**config.mk**
```make
export PLATFORM = ihp-sg13g2
export DESIGN_NAME = vga_rect_filler_flat
export DESIGN_NICKNAME = d
export VERILOG_FILES = /design/src/rtl/vga_rect_filler_if.sv /design/src/rtl/vga_rect_filler.sv /design/src/flat_wrapper.sv
export SDC_FILE = /design/constraint.sdc
export NUM_CORES = 1
export LEC_CHECK = 0
export BUFFER_PORTS_ARGS = -buffer_cell sg13g2_buf_4
export CORE_MARGIN = 22
export CORE_UTILIZATION = 45
export CTS_CLUSTER_DIAMETER = 80
export CTS_CLUSTER_SIZE = 7
export DETAILED_ROUTE_END_ITERATION = 7
export PLACE_DENSITY_LB_ADDON = 0.2
export SLEW_MARGIN = 10
export SYNTH_ARGS = -nofsm -noshare
export SYNTH_HDL_FRONTEND = slang
export SYNTH_SLANG_ARGS = --single-unit
```
**constraint.sdc**
```tcl
create_clock -name clk -period 3 [get_ports clk]
set_input_delay 0.3 -clock clk [delete_from_list [all_inputs] [get_ports clk]]
set_output_delay 0.3 -clock clk [all_outputs]
set_load 0.05 [all_outputs]
```
**src/rtl/vga_rect_filler_if.sv**
```systemverilog
// vga_rect_filler_if
// Groups the command handshake and the pixel-write bus of the rectangle fill
// engine.
//   master : the command source and pixel sink. It drives cmd_* and observes
//            the engine outputs.
//   slave  : the fill engine. It observes cmd_* and drives cmd_ready,
//            data_addr, data_in, write_enable, busy and done.
interface vga_rect_filler_if;
  logic        cmd_valid;
  logic        cmd_ready;
  logic [7:0]  cmd_x;
  logic [6:0]  cmd_y;
  logic [7:0]  cmd_w;
  logic [6:0]  cmd_h;
  logic [2:0]  cmd_color;
  logic [14:0] data_addr;
  logic [2:0]  data_in;
  logic        write_enable;
  logic        busy;
  logic        done;

  modport master (
    output cmd_valid, cmd_x, cmd_y, cmd_w, cmd_h, cmd_color,
    input  cmd_ready, data_addr, data_in, write_enable, busy, done
  );

  modport slave (
    input  cmd_valid, cmd_x, cmd_y, cmd_w, cmd_h, cmd_color,
    output cmd_ready, data_addr, data_in, write_enable, busy, done
  );
endinterface

```
**src/rtl/vga_rect_filler.sv**
```systemverilog
// vga_rect_filler
// Accepts one rectangle command at a time and clips it to the FB_W x FB_H
// frame. It then emits one pixel write every two cycles in row-major order:
// write_enable is high for one cycle and low for the next, which gives the
// downstream read-then-write memory port a rising edge for every pixel. When
// the command completes, done pulses for one cycle.
// Ports:
//   clk, rst : clock and asynchronous active-high reset
//   bus      : slave side of vga_rect_filler_if. It carries the command
//              handshake (cmd_valid/cmd_ready, cmd_x/y/w/h/color) and the
//              pixel bus (data_addr, data_in, write_enable, busy, done).
//              Every output on this bus is registered.
module vga_rect_filler #(
  parameter int FB_W = 160,
  parameter int FB_H = 120
) (
  input logic              clk,
  input logic              rst,
  vga_rect_filler_if.slave bus
);

  typedef enum logic [2:0] {
    IDLE  = 3'd0,
    SETUP = 3'd1,
    WR    = 3'd2,
    GAP   = 3'd3,
    DONE  = 3'd4
  } state_t;

  state_t      state;
  logic [7:0]  x_lat;
  logic [7:0]  w_lat;
  logic [6:0]  y_lat;
  logic [6:0]  h_lat;
  logic [2:0]  color_lat;
  logic [7:0]  cur_x;
  logic [6:0]  cur_y;
  logic [14:0] row_base;

  logic [8:0]  x_sum;
  logic [7:0]  y_sum;
  logic [8:0]  x_end;
  logic [7:0]  y_end;
  logic [8:0]  x_next;
  logic [7:0]  y_next;
  logic        empty;
  logic [14:0] setup_base;

  // Clip window and step values, derived from the latched command. The sums
  // are one bit wider than their operands, so an oversize width or height
  // cannot wrap past the frame edge.
  always_comb begin
    x_sum      = {1'b0, x_lat} + {1'b0, w_lat};
    y_sum      = {1'b0, y_lat} + {1'b0, h_lat};
    x_end      = (x_sum > 9'(FB_W)) ? 9'(FB_W) : x_sum;
    y_end      = (y_sum > 8'(FB_H)) ? 8'(FB_H) : y_sum;
    x_next     = {1'b0, cur_x} + 9'd1;
    y_next     = {1'b0, cur_y} + 8'd1;
    empty      = ({1'b0, x_lat} >= 9'(FB_W)) || ({1'b0, y_lat} >= 8'(FB_H)) ||
                 (w_lat == 8'd0) || (h_lat == 7'd0);
    // Constant multiply; synthesis reduces it to the shift-add 128y + 32y.
    setup_base = 15'(y_lat) * 15'(FB_W);
  end

  // Control FSM. Every output is registered and is set on the edge that
  // enters the state where it must be visible.
  always_ff @(posedge clk or posedge rst) begin
    if (rst) begin
      state            <= IDLE;
      x_lat            <= 8'd0;
      w_lat            <= 8'd0;
      y_lat            <= 7'd0;
      h_lat            <= 7'd0;
      color_lat        <= 3'd0;
      cur_x            <= 8'd0;
      cur_y            <= 7'd0;
      row_base         <= 15'd0;
      bus.cmd_ready    <= 1'b1;
      bus.data_addr    <= 15'd0;
      bus.data_in      <= 3'd0;
      bus.write_enable <= 1'b0;
      bus.busy         <= 1'b0;
      bus.done         <= 1'b0;
    end else begin
      case (state)
        IDLE: begin
          if (bus.cmd_valid && bus.cmd_ready) begin
            x_lat         <= bus.cmd_x;
            y_lat         <= bus.cmd_y;
            w_lat         <= bus.cmd_w;
            h_lat         <= bus.cmd_h;
            color_lat     <= bus.cmd_color;
            bus.cmd_ready <= 1'b0;
            bus.busy      <= 1'b1;
            state         <= SETUP;
          end else begin
            state <= IDLE;
          end
        end
        SETUP: begin
          if (empty) begin
            bus.done <= 1'b1;
            state    <= DONE;
          end else begin
            cur_x            <= x_lat;
            cur_y            <= y_lat;
            row_base         <= setup_base;
            bus.data_addr    <= setup_base + 15'(x_lat);
            bus.data_in      <= color_lat;
            bus.write_enable <= 1'b1;
            state            <= WR;
          end
        end
        WR: begin
          // Address and colour hold through GAP; only the strobe drops.
          bus.write_enable <= 1'b0;
          state            <= GAP;
        end
        GAP: begin
          if (x_next < x_end) begin
            cur_x            <= x_next[7:0];
            bus.data_addr    <= row_base + 15'(x_next);
            bus.write_enable <= 1'b1;
            state            <= WR;
          end else if (y_next < y_end) begin
            cur_x            <= x_lat;
            cur_y            <= y_next[6:0];
            row_base         <= row_base + 15'(FB_W);
            bus.data_addr    <= row_base + 15'(FB_W) + 15'(x_lat);
            bus.write_enable <= 1'b1;
            state            <= WR;
          end else begin
            bus.done <= 1'b1;
            state    <= DONE;
          end
        end
        DONE: begin
          bus.done      <= 1'b0;
          bus.busy      <= 1'b0;
          bus.cmd_ready <= 1'b1;
          bus.data_addr <= 15'd0;
          bus.data_in   <= 3'd0;
          state         <= IDLE;
        end
        default: begin
          bus.cmd_ready    <= 1'b1;
          bus.data_addr    <= 15'd0;
          bus.data_in      <= 3'd0;
          bus.write_enable <= 1'b0;
          bus.busy         <= 1'b0;
          bus.done         <= 1'b0;
          state            <= IDLE;
        end
      endcase
    end
  end

endmodule
```
**src/flat_wrapper.sv**
```systemverilog
// flat-port wrapper written by rule: the top's interface ports become plain ports
module vga_rect_filler_flat 
#(
  parameter int FB_W = 160,
  parameter int FB_H = 120
)
  (clk, rst, bus_cmd_valid, bus_cmd_x, bus_cmd_y, bus_cmd_w, bus_cmd_h, bus_cmd_color, bus_cmd_ready, bus_data_addr, bus_data_in, bus_write_enable, bus_busy, bus_done);
  vga_rect_filler_if bus_i ();
  input logic clk;
  input logic rst;
  input wire logic [$bits(bus_i.cmd_valid)-1:0] bus_cmd_valid;
  input wire logic [$bits(bus_i.cmd_x)-1:0] bus_cmd_x;
  input wire logic [$bits(bus_i.cmd_y)-1:0] bus_cmd_y;
  input wire logic [$bits(bus_i.cmd_w)-1:0] bus_cmd_w;
  input wire logic [$bits(bus_i.cmd_h)-1:0] bus_cmd_h;
  input wire logic [$bits(bus_i.cmd_color)-1:0] bus_cmd_color;
  output wire logic [$bits(bus_i.cmd_ready)-1:0] bus_cmd_ready;
  output wire logic [$bits(bus_i.data_addr)-1:0] bus_data_addr;
  output wire logic [$bits(bus_i.data_in)-1:0] bus_data_in;
  output wire logic [$bits(bus_i.write_enable)-1:0] bus_write_enable;
  output wire logic [$bits(bus_i.busy)-1:0] bus_busy;
  output wire logic [$bits(bus_i.done)-1:0] bus_done;
  assign bus_i.cmd_valid = bus_cmd_valid;
  assign bus_i.cmd_x = bus_cmd_x;
  assign bus_i.cmd_y = bus_cmd_y;
  assign bus_i.cmd_w = bus_cmd_w;
  assign bus_i.cmd_h = bus_cmd_h;
  assign bus_i.cmd_color = bus_cmd_color;
  assign bus_cmd_ready = bus_i.cmd_ready;
  assign bus_data_addr = bus_i.data_addr;
  assign bus_data_in = bus_i.data_in;
  assign bus_write_enable = bus_i.write_enable;
  assign bus_busy = bus_i.busy;
  assign bus_done = bus_i.done;
  vga_rect_filler #(.FB_W(FB_W), .FB_H(FB_H)) u_core (.clk(clk), .rst(rst), .bus(bus_i));
endmodule
```
==> key figures, run 1 <==
Setup path
  • Worst Reg-to-Reg Cells: 14
  • Arr. time, crit path: 2920 ps
  • CP Capture Type: flip-flop
  • Top delay family on crit path: compound AO/OA/AOI/OAI gates
  • WP depth: 14
  • Critical Path Fanout Max: 8
  • CP Buf/Inv Count: 2
  • Critical Path Start Type: flip-flop
  • CP max-delay cell: nand4_1
  • Worst EP required: 3190 ps
  • Critical Path, Cell by Cell: buf_1 -> or2_1 -> a221oi_1 -> a21o_1 -> a22oi_1 -> and3_1 -> or3_1 -> o21ai_1 -> nand4_1 -> a21oi_2 -> buf_1 -> nand2b_1 -> a21oi_2 -> a21o_1
  • CP Class: reg2reg
  • CP peak stage delay: 340 ps
  • FF-to-FF setup slack: 270 ps

Timing
  • Max Slew Vio Count: 0
  • Final Hold Fails: 0
  • Final min period: 2730 ps
  • Max-fanout violation count: 1
  • Total negative slack: 0 ps
  • RSZ-0062 raised after global routing: no
  • Worst slew pin tran: 605 ps
  • Final Skew: 4.41 ps
  • Final setup fails: 0
  • Tcrit/Tclk final: 91.1%
  • Max Fclk: 0.366 GHz
  • Max_slew headroom: 75.9%

Floorplanning
  • Chip height: 207 um
  • Core footprint: 0.0265 sq mm
  • Starting Density: 45.3%
  • Die area: 0.0430 sq mm
  • Die width: 207 um
  • Rows: 43
  • Tap Cells: 0
  • Ports: 58

Route
  • Via count: 6,242
  • Initial DRC count: 438
  • Metal2 Routed Length: 13.6 mm
  • Number of iterations in the first detailed-routing pass: 5
  • DRC viols: 0
  • Vias per inst: 6.69
  • WL Metal4: 1.10 mm
  • Routed Antenna Nets: 0
  • Routed len/inst: 26.5 um
  • Top layer in use: Metal5
  • Metal3 WL: 9.94 mm
  • Post-Route WL: 24.7 mm

Synth
  • Top_reg_cell synth: dfrbpq_1
  • Mapped cell area: 0.0120 sq mm
  • Mapped Avg Cell Area: 14.0 sq um
  • Yosys reg bits: 83
  • Post-Synthesis Cells: 859
  • Post-synth net total: 895
  • Synth unique cells: 37
  • Seq/Total Area, Yosys: 33.9%
  • Yosys warns: 1

Clock network
  • # hold bufs at CTS: 0
  • H-tree levels: 4
  • CTS buffer count: 17
  • Cts repair resizes: 0
  • CTS clk-pin slew, worst paths: 30 ps
  • # clock sinks: 83
  • Clock Latency Late Sink: 300 ps
  • Longest Clk Path Bufs: 2
  • Root Buffer: buf_8
  • Post-CTS setup repair buffer count: 0
  • TritonCTS clock tree: built

Global routing
  • Largest net degree at the start of global routing: 17
  • Vias in the first global route: 6,021
  • Total global-route track usage: 7.90%
  • Global route overflow: 0
  • Antenna violations before repair: 0
  • First-pass GRT wire length: 39.5 mm

Layout
  • Fillers: 1,581
  • Share of layout cells above drive strength 1: 9.43%
  • Sequential cell area: 0.00407 sq mm
  • Area added between synthesis and finish: 10.4%
  • Fin nets: 958
  • Multi-input gate area: 0.00683 sq mm
  • ANT cells: 0

Min path
  • Worst min-delay path class: in2reg
  • Hold Path Depth: 3

Placement
  • Port Buf Inserts: 57
  • DP HPWL: 19.5 mm
  • RePlAce Congestion: 0.505

Flow run
  • Number of max-cap violations: 0

Status
  • Failing checks: max-fanout violations
  • Status: complete, but fails checks
## registers in the layout, summed over array words and instances, names as in the netlist
name / count
u_core.bus.cmd_ready: 1
u_core.x_lat: 8
u_core.bus.data_addr: 15
u_core.bus.data_in: 3
u_core.cur_x: 8
u_core.bus.done: 1
u_core.w_lat: 8
u_core.state: 3
u_core.bus.busy: 1
u_core.row_base: 10
u_core.h_lat: 7
u_core.cur_y: 7
u_core.color_lat: 3
u_core.y_lat: 7
u_core.bus.write_enable: 1
## tightest hold or removal path, delay by kind of cell
family | cells | cell delay (ps)
buffers and inverters | 1 | 60
AND/OR/NAND/NOR | 1 | 30
AO/OA/AOI/OAI | 1 | 40
## final timing paths
| path | startpoint | endpoint |
|---|---|---|
| min in group asynchronous | rst | u_core.bus.busy |
| setup / recovery | u_core.x_lat[1] | u_core.cur_x[0] |
| setup reg to reg | u_core.x_lat[1] | u_core.cur_x[0] |
| hold reg to reg | u_core.bus.done | u_core.bus.done |
| max in group asynchronous | rst | u_core.bus.data_addr[13] |
| hold / removal | bus_cmd_h[5] | u_core.h_lat[5] |
## metrics by stage
step	util [%]	hold slack [ps]	worst slack [ps]	cell area, sq um	cells
after global routing	49.9	141	26.1	13200	933
after global placement	46.8	278	273	12400	903
after CTS	49.9	137	257	13200	933
final	49.9	157	268	13200	933
after detailed placement	46.8	283	256	12400	903
after floorplan	-	288	882	12000	859
## routing by layer
| metal | vias to the layer above | track usage [%] |
|---|---|---|
| Metal4 | 3 | 0.188 |
| Metal5 | - | 0 |
| Metal3 | 215 | 11.2 |
| Metal1 | 3181 | - |
| Metal2 | 2843 | 21.4 |
## cell usage after synthesis, drive strengths merged, types with 3 or more instances
cell	n	area [sq um]
nor3	28	269
nand2	90	657
a21o	25	319
and2	23	210
buf	83	913
a21oi	64	608
nand3	24	218
inv	36	196
dfrbpq	83	4070
xor2	14	203
a22oi	35	380
nand4	15	163
nor4	15	174
a221oi	13	189
o21ai	92	835
nor2b	14	127
nand2b	18	169
or4	3	43.5
or3	5	63.5
and3	11	140
nor2	60	443
xnor2	48	697
or2	17	154
mux2	40	726
## cells by family (layout without fill, tap and decap cells)
| family | Yosys count | in the layout | share of synthesized area [%] |
|---|---|---|---|
| AND/OR/NAND/NOR | 326 | 326 | 23.9 |
| AO/OA/AOI/OAI | 229 | 229 | 19.4 |
| buffers and inverters | 119 | 193 | 9.24 |
| flip-flops | 83 | 83 | 33.9 |
| XOR/XNOR | 62 | 62 | 7.50 |
| multiplexers | 40 | 40 | 6.05 |
## cell usage in the layout, fill, tap and decap left out, drive strengths merged
| cell type | n |
|---|---|
| a21o | 25 |
| a21oi | 64 |
| a221oi | 13 |
| a22oi | 35 |
| and2 | 23 |
| and3 | 11 |
| and4 | 2 |
| buf | 144 |
| dfrbpq | 83 |
| inv | 49 |
| mux2 | 40 |
| nand2 | 90 |
| nand2b | 18 |
| nand3 | 24 |
| nand3b | 1 |
| nand4 | 15 |
| nor2 | 60 |
| nor2b | 14 |
| nor3 | 28 |
| nor4 | 15 |
| o21ai | 92 |
| or2 | 17 |
| or3 | 5 |
| or4 | 3 |
| xnor2 | 48 |
| xor2 | 14 |
## final cells by class
type,count,share of cell area [%]
clock inverters,13,0.534
multi-input cells,657,51.6
inverters,36,1.48
repair buffers,127,10.1
clock buffers,17,5.66
flip-flops and latches,83,30.7
Power of run 1 is not shown: default switching activity piles up to over one toggle a cycle in this logic, so the estimate is an artifact.
==> inputs of run 2 (changes only) <==
--- a/config.mk
+++ b/config.mk
@@ -8,2 +8,3 @@
 export BUFFER_PORTS_ARGS = -buffer_cell sg13g2_buf_4
+export CAP_MARGIN = 20
 export CORE_MARGIN = 22
==> constraint.sdc (replaced) <==
create_clock -name clk -period 2.8 [get_ports clk]
set_input_delay 0.42 -clock clk [delete_from_list [all_inputs] [get_ports clk]]
set_output_delay 0.42 -clock clk [all_outputs]
set_load 0.05 [all_outputs]
==> run 2 against run 1 <==
The flow still finishes with violations (max-fanout violations). Largest cell class unchanged. Routed wire length rose by 0.89%. Final area is 0.59% higher. Worst hold slack better by 130 ps.
==> key figures, run 2 (synthesis results as in run 1) <==
Setup path
  • Critical Path, Cell by Cell: a21o_1 -> a21o_2 -> a221oi_1 -> nor3_2 -> buf_2 -> o21ai_1 -> a21o_1 -> a21oi_1 -> or4_1 -> nand4_1 -> buf_1 -> a21oi_2 -> nor2_2 -> buf_1 -> buf_1 -> o21ai_1 -> a22oi_1
  • CP max-delay cell: dfrbpq_1
  • CP Class: reg2reg
  • Arr. time, crit path: 2760 ps
  • Worst EP required: 2970 ps
  • Critical Path Start Type: flip-flop
  • FF-to-FF setup slack: 200 ps
  • CP Capture Type: flip-flop
  • Crit path capture: u_core.cur_y[1]
  • Critical Path Fanout Max: 8
  • Reg-to-Reg Start: u_core.h_lat[0]
  • R2r endpoint: u_core.cur_y[1]
  • CP Launch Point: u_core.h_lat[0]
  • CP peak stage delay: 230 ps
  • Worst Reg-to-Reg Cells: 17
  • Most used cell, CP: buf_1

Placement
  • Port Buf Inserts: 57
  • DP HPWL: 19.7 mm
  • Area after DPL: 0.0124 sq mm
  • RePlAce Congestion: 0.505

Timing
  • Worst slew pin tran: 340 ps
  • Final min period: 2600 ps
  • Max_slew headroom: 86.5%
  • Max Slew Vio Count: 0
  • Tcrit/Tclk final: 92.8%
  • Final Hold Fails: 0
  • Final Skew: 4.59 ps
  • Max-fanout violation count: 1
  • Max Fclk: 0.385 GHz
  • Final setup fails: 0

Layout
  • Top reg by flops: u_core.bus.data_addr
  • Commonest non-fill, non-tap cells in the layout: o21ai_1 (92), nand2_1 (89), dfrbpq_1 (83)
  • Fillers: 1,565
  • Max reg flops: 15
  • Multi-input gate area: 0.00683 sq mm
  • Share of layout cells above drive strength 1: 10.1%
  • Biggest regs: u_core.bus.data_addr (15), u_core.row_base (10)
  • Area added between synthesis and finish: 11.0%
  • ANT cells: 0
  • Fin nets: 967
  • Fin util: 50.2%
  • Commonest non-fill, non-tap cell in the layout: o21ai_1
  • Sequential cell area: 0.00407 sq mm
  • Final instance area: 0.0133 sq mm

Route
  • Post-Route WL: 24.9 mm
  • Routed len/inst: 26.5 um
  • Via count: 6,258
  • Initial DRC count: 480
  • Vias per inst: 6.64
  • Number of iterations in the first detailed-routing pass: 7
  • DRC viols: 0
  • Routed Antenna Nets: 0

Clock network
  • Root Buffer: buf_8
  • TritonCTS clock tree: built
  • Longest Clk Path Bufs: 2
  • CTS clk-pin slew, worst paths: 30 ps
  • CTS buffer count: 17
  • # clock sinks: 83
  • H-tree levels: 4
  • Clock Latency Late Sink: 300 ps
  • # hold bufs at CTS: 0

Floorplanning
  • Chip height: 207 um
  • Ports: 58
  • Starting Density: 45.3%
  • Rows: 43
  • Core footprint: 0.0265 sq mm
  • Die area: 0.0430 sq mm
  • Tap Cells: 0
  • Die width: 207 um

Global routing
  • Total global-route track usage: 7.98%
  • Largest net degree at the start of global routing: 17
  • Vias in the first global route: 6,068
  • Antenna violations before repair: 0
  • First-pass GRT wire length: 39.9 mm
  • Global route overflow: 0

Min path
  • Worst min-delay path class: in2reg
  • Hold Path Depth: 3

Status
  • Failing checks: max-fanout violations
  • Status: complete, but fails checks

Flow run
  • Number of max-cap violations: 0
run 2: cell count changes in the layout (fill, tap and decap cells not counted):
cell and delta:
buf_2 +7, buf_1 +2
run 2: final cells by class:
cell class	count	area share [%]
multi-input cells	657	51.3
repair buffers	136	10.6
flip-flops and latches	83	30.5
inverters	36	1.47
clock inverters	13	0.531
clock buffers	17	5.62
run 2: worst min path at each step:
stage,startpoint,endpoint,slack (ps)
final,bus_cmd_y[5],u_core.y_lat[5],280
after global routing,bus_cmd_y[1],u_core.y_lat[1],270
after CTS,bus_cmd_x[7],u_core.x_lat[7],270
after detailed placement,u_core.bus.data_addr[3],u_core.bus.data_addr[3],280
after global placement,u_core.bus.done,u_core.bus.done,280
after floorplan,u_core.cur_y[2],u_core.cur_y[2],290
run 2: through the flow:
stage | worst slack [ps] | std cells | hold WS (ps) | TNS, ps
5_1_grt | -5.74 | 942 | 269 | -5.74
3_3_place_gp | 286 | 904 | 278 | 0
6_report | 202 | 942 | 283 | 0
2_1_floorplan | 682 | 859 | 288 | 0
3_5_place_dp | 199 | 904 | 281 | 0
4_1_cts | 174 | 934 | 265 | 0
run 2: routing by layer:
metal | track usage, % | vias up | wire length (um)
Metal1 | - | 3196 | -
Metal2 | 21.5 | 2835 | 13900
Metal3 | 11.5 | 225 | 10000
Metal4 | 0.0628 | 2 | 1040
Metal5 | 0 | - | 4
run 2: critical path: cells and delay by family (launching register included):
kind	cells	cell delay [ps]
flops	1	230
buf+inv	4	520
simple gates	4	430
compound gates	9	1270
run 2: repair_timing:
| action | CTS | global route |
|---|---|---|
| resized for setup | 0 | 1 |
| endpoints found under the hold margin | 0 | 0 |
| setup endpoints to repair | 0 | 22 |
| setup buffers | 0 | 8 |
Power of run 2 is left out for the same reason.
==> inputs of run 3 (changes only) <==
- PLACE_DENSITY: not set -> 0.74
- PLACE_DENSITY_LB_ADDON: 0.2 -> not set
==> run 3 against run 2 <==
The run still ends with max-fanout violations unresolved. First-iteration DRC count decreased by 38%. Maximum frequency grew 0.34%. Clock skew increased by 7.1 ps. Global-route usage down 0.51 points. Clock-buffer cell count stayed put. Final cell count is 0.11% lower. Routed wire length fell by 6.6%. Critical endpoint is now u_core.row_base[9]. Non-clock buffer count fell by 1.
==> key figures, run 3 (synthesis results as in run 1) <==
Timing
  • Worst slew pin tran: 315 ps
  • Final Skew: 11.7 ps
  • Max Fclk: 0.386 GHz
  • Final setup fails: 0
  • Max Slew Vio Count: 0
  • Total negative slack: 0 ps
  • Final Hold Fails: 0
  • Max_slew headroom: 87.4%
  • RSZ-0062 raised after global routing: no
  • Max-fanout violation count: 1
  • Final min period: 2590 ps
  • Tcrit/Tclk final: 92.5%

Floorplanning
  • Tap Cells: 0
  • Rows: 43
  • Ports: 58
  • Chip height: 207 um
  • Die width: 207 um
  • Die area: 0.0430 sq mm
  • Core footprint: 0.0265 sq mm
  • Starting Density: 45.3%

Setup path
  • Top delay family on crit path: simple AND/OR/NAND/NOR gates
  • Arr. time, crit path: 2750 ps
  • Critical Path Start Type: flip-flop
  • CP peak stage delay: 250 ps
  • CP max-delay cell: a221oi_1
  • Critical Path Fanout Max: 8
  • CP Capture Type: flip-flop
  • Critical Path, Cell by Cell: a21o_1 -> a21o_2 -> a221oi_1 -> or3_1 -> nand2_1 -> nor3_1 -> nor4_2 -> or4_1 -> nand4_1 -> buf_4 -> buf_1 -> a21oi_2 -> nor2_2 -> buf_8 -> buf_1 -> nand2_1 -> a22oi_1
  • CP Buf/Inv Count: 4
  • Worst Reg-to-Reg Cells: 17
  • Worst EP required: 2960 ps
  • R2r endpoint: u_core.row_base[9]
  • FF-to-FF setup slack: 210 ps
  • WP depth: 17
  • Reg-to-Reg Start: u_core.h_lat[1]
  • Crit path capture: u_core.row_base[9]
  • CP Launch Point: u_core.h_lat[1]
  • CP Class: reg2reg

Global routing
  • First-pass GRT wire length: 37.5 mm
  • Antenna violations before repair: 0
  • Total global-route track usage: 7.47%
  • Vias in the first global route: 5,920
  • Largest net degree at the start of global routing: 17
  • Global route overflow: 0

Route
  • Routed len/inst: 24.7 um
  • Post-Route WL: 23.3 mm
  • Number of iterations in the first detailed-routing pass: 4
  • Vias per inst: 6.43
  • Via count: 6,050
  • Routed Antenna Nets: 0
  • Initial DRC count: 299
  • DRC viols: 0

Layout
  • Multi-input gate area: 0.00683 sq mm
  • Biggest regs: u_core.bus.data_addr (15), u_core.row_base (10)
  • Sequential cell area: 0.00407 sq mm
  • Fillers: 1,542
  • Commonest non-fill, non-tap cells in the layout: o21ai_1 (92), nand2_1 (89), dfrbpq_1 (83)
  • Max reg flops: 15
  • Area added between synthesis and finish: 11.2%
  • Top reg by flops: u_core.bus.data_addr
  • Fin nets: 966
  • Share of layout cells above drive strength 1: 9.99%
  • ANT cells: 0
  • Commonest non-fill, non-tap cell in the layout: o21ai_1

Placement
  • DP HPWL: 18.4 mm
  • RePlAce Congestion: 0.500
  • Port Buf Inserts: 57

Clock network
  • H-tree levels: 4
  • # clock sinks: 83
  • Longest Clk Path Bufs: 2
  • CTS buffer count: 17
  • Cts repair resizes: 0
  • TritonCTS clock tree: built
  • Clock Latency Late Sink: 310 ps
  • Root Buffer: buf_8
  • CTS clk-pin slew, worst paths: 30 ps

Min path
  • Hold_sp: bus_cmd_h[5]
  • Worst min-delay path class: in2reg

Flow run
  • Number of max-cap violations: 0

Status
  • Status: complete, but fails checks
  • Failing checks: max-fanout violations
run 3: cell types whose count changed in the layout (fill, tap and decap cells not counted):
cell   change
buf_2      -4
buf_4      +1
buf_8      +2
run 3: area by class of cell:
type / instances / share of cell area (%)
multi-input cells: 657 / 51.2
flip-flops and latches: 83 / 30.5
repair buffers: 135 / 10.8
clock buffers: 17 / 5.61
inverters: 36 / 1.47
clock inverters: 13 / 0.530
run 3: how the worst min path moves through the flow:
stage | end | slack, ps | cells past startpoint
after floorplan | u_core.cur_y[2] | 290 | 2
after global placement | u_core.bus.done | 290 | 2
after detailed placement | u_core.bus.done | 290 | 2
after CTS | u_core.w_lat[3] | 260 | 3
after global routing | u_core.y_lat[0] | 250 | 3
final | u_core.h_lat[5] | 280 | 3
run 3: routing by layer:
layer	part of all wire, %	wire [um]	GRT usage [%]	vias up
Metal5	0.026	6	0	-
Metal3	42	9770	11.1	166
Metal2	54	12600	19.6	2685
Metal1	-	-	-	3197
Metal4	3.6	834	0.136	2
run 3: metrics by stage:
step | std cells | util (%) | setup slack, ps | hold slack [ps] | cell area, sq um
2_1_floorplan | 859 | - | 682 | 288 | 12000
3_3_place_gp | 902 | 46.9 | 158 | 289 | 12400
3_5_place_dp | 902 | 46.9 | 129 | 288 | 12400
4_1_cts | 932 | 50.0 | 92.2 | 264 | 13300
5_1_grt | 941 | 50.3 | 26.5 | 254 | 13400
6_report | 941 | 50.3 | 211 | 281 | 13400
run 3: worst min-delay path, delay by kind of cell:
kind	cells	cell delay (ps)
buffers and inverters	1	50
AOI/OAI and AO/OA	1	40
and+or+nand+nor	1	30
run 3: repair_timing:
action,in CTS,in global routing
setup buffers,0,9
endpoints found under the setup margin,0,33
hold buffers,0,0
Power of run 3 is left out for the same reason.
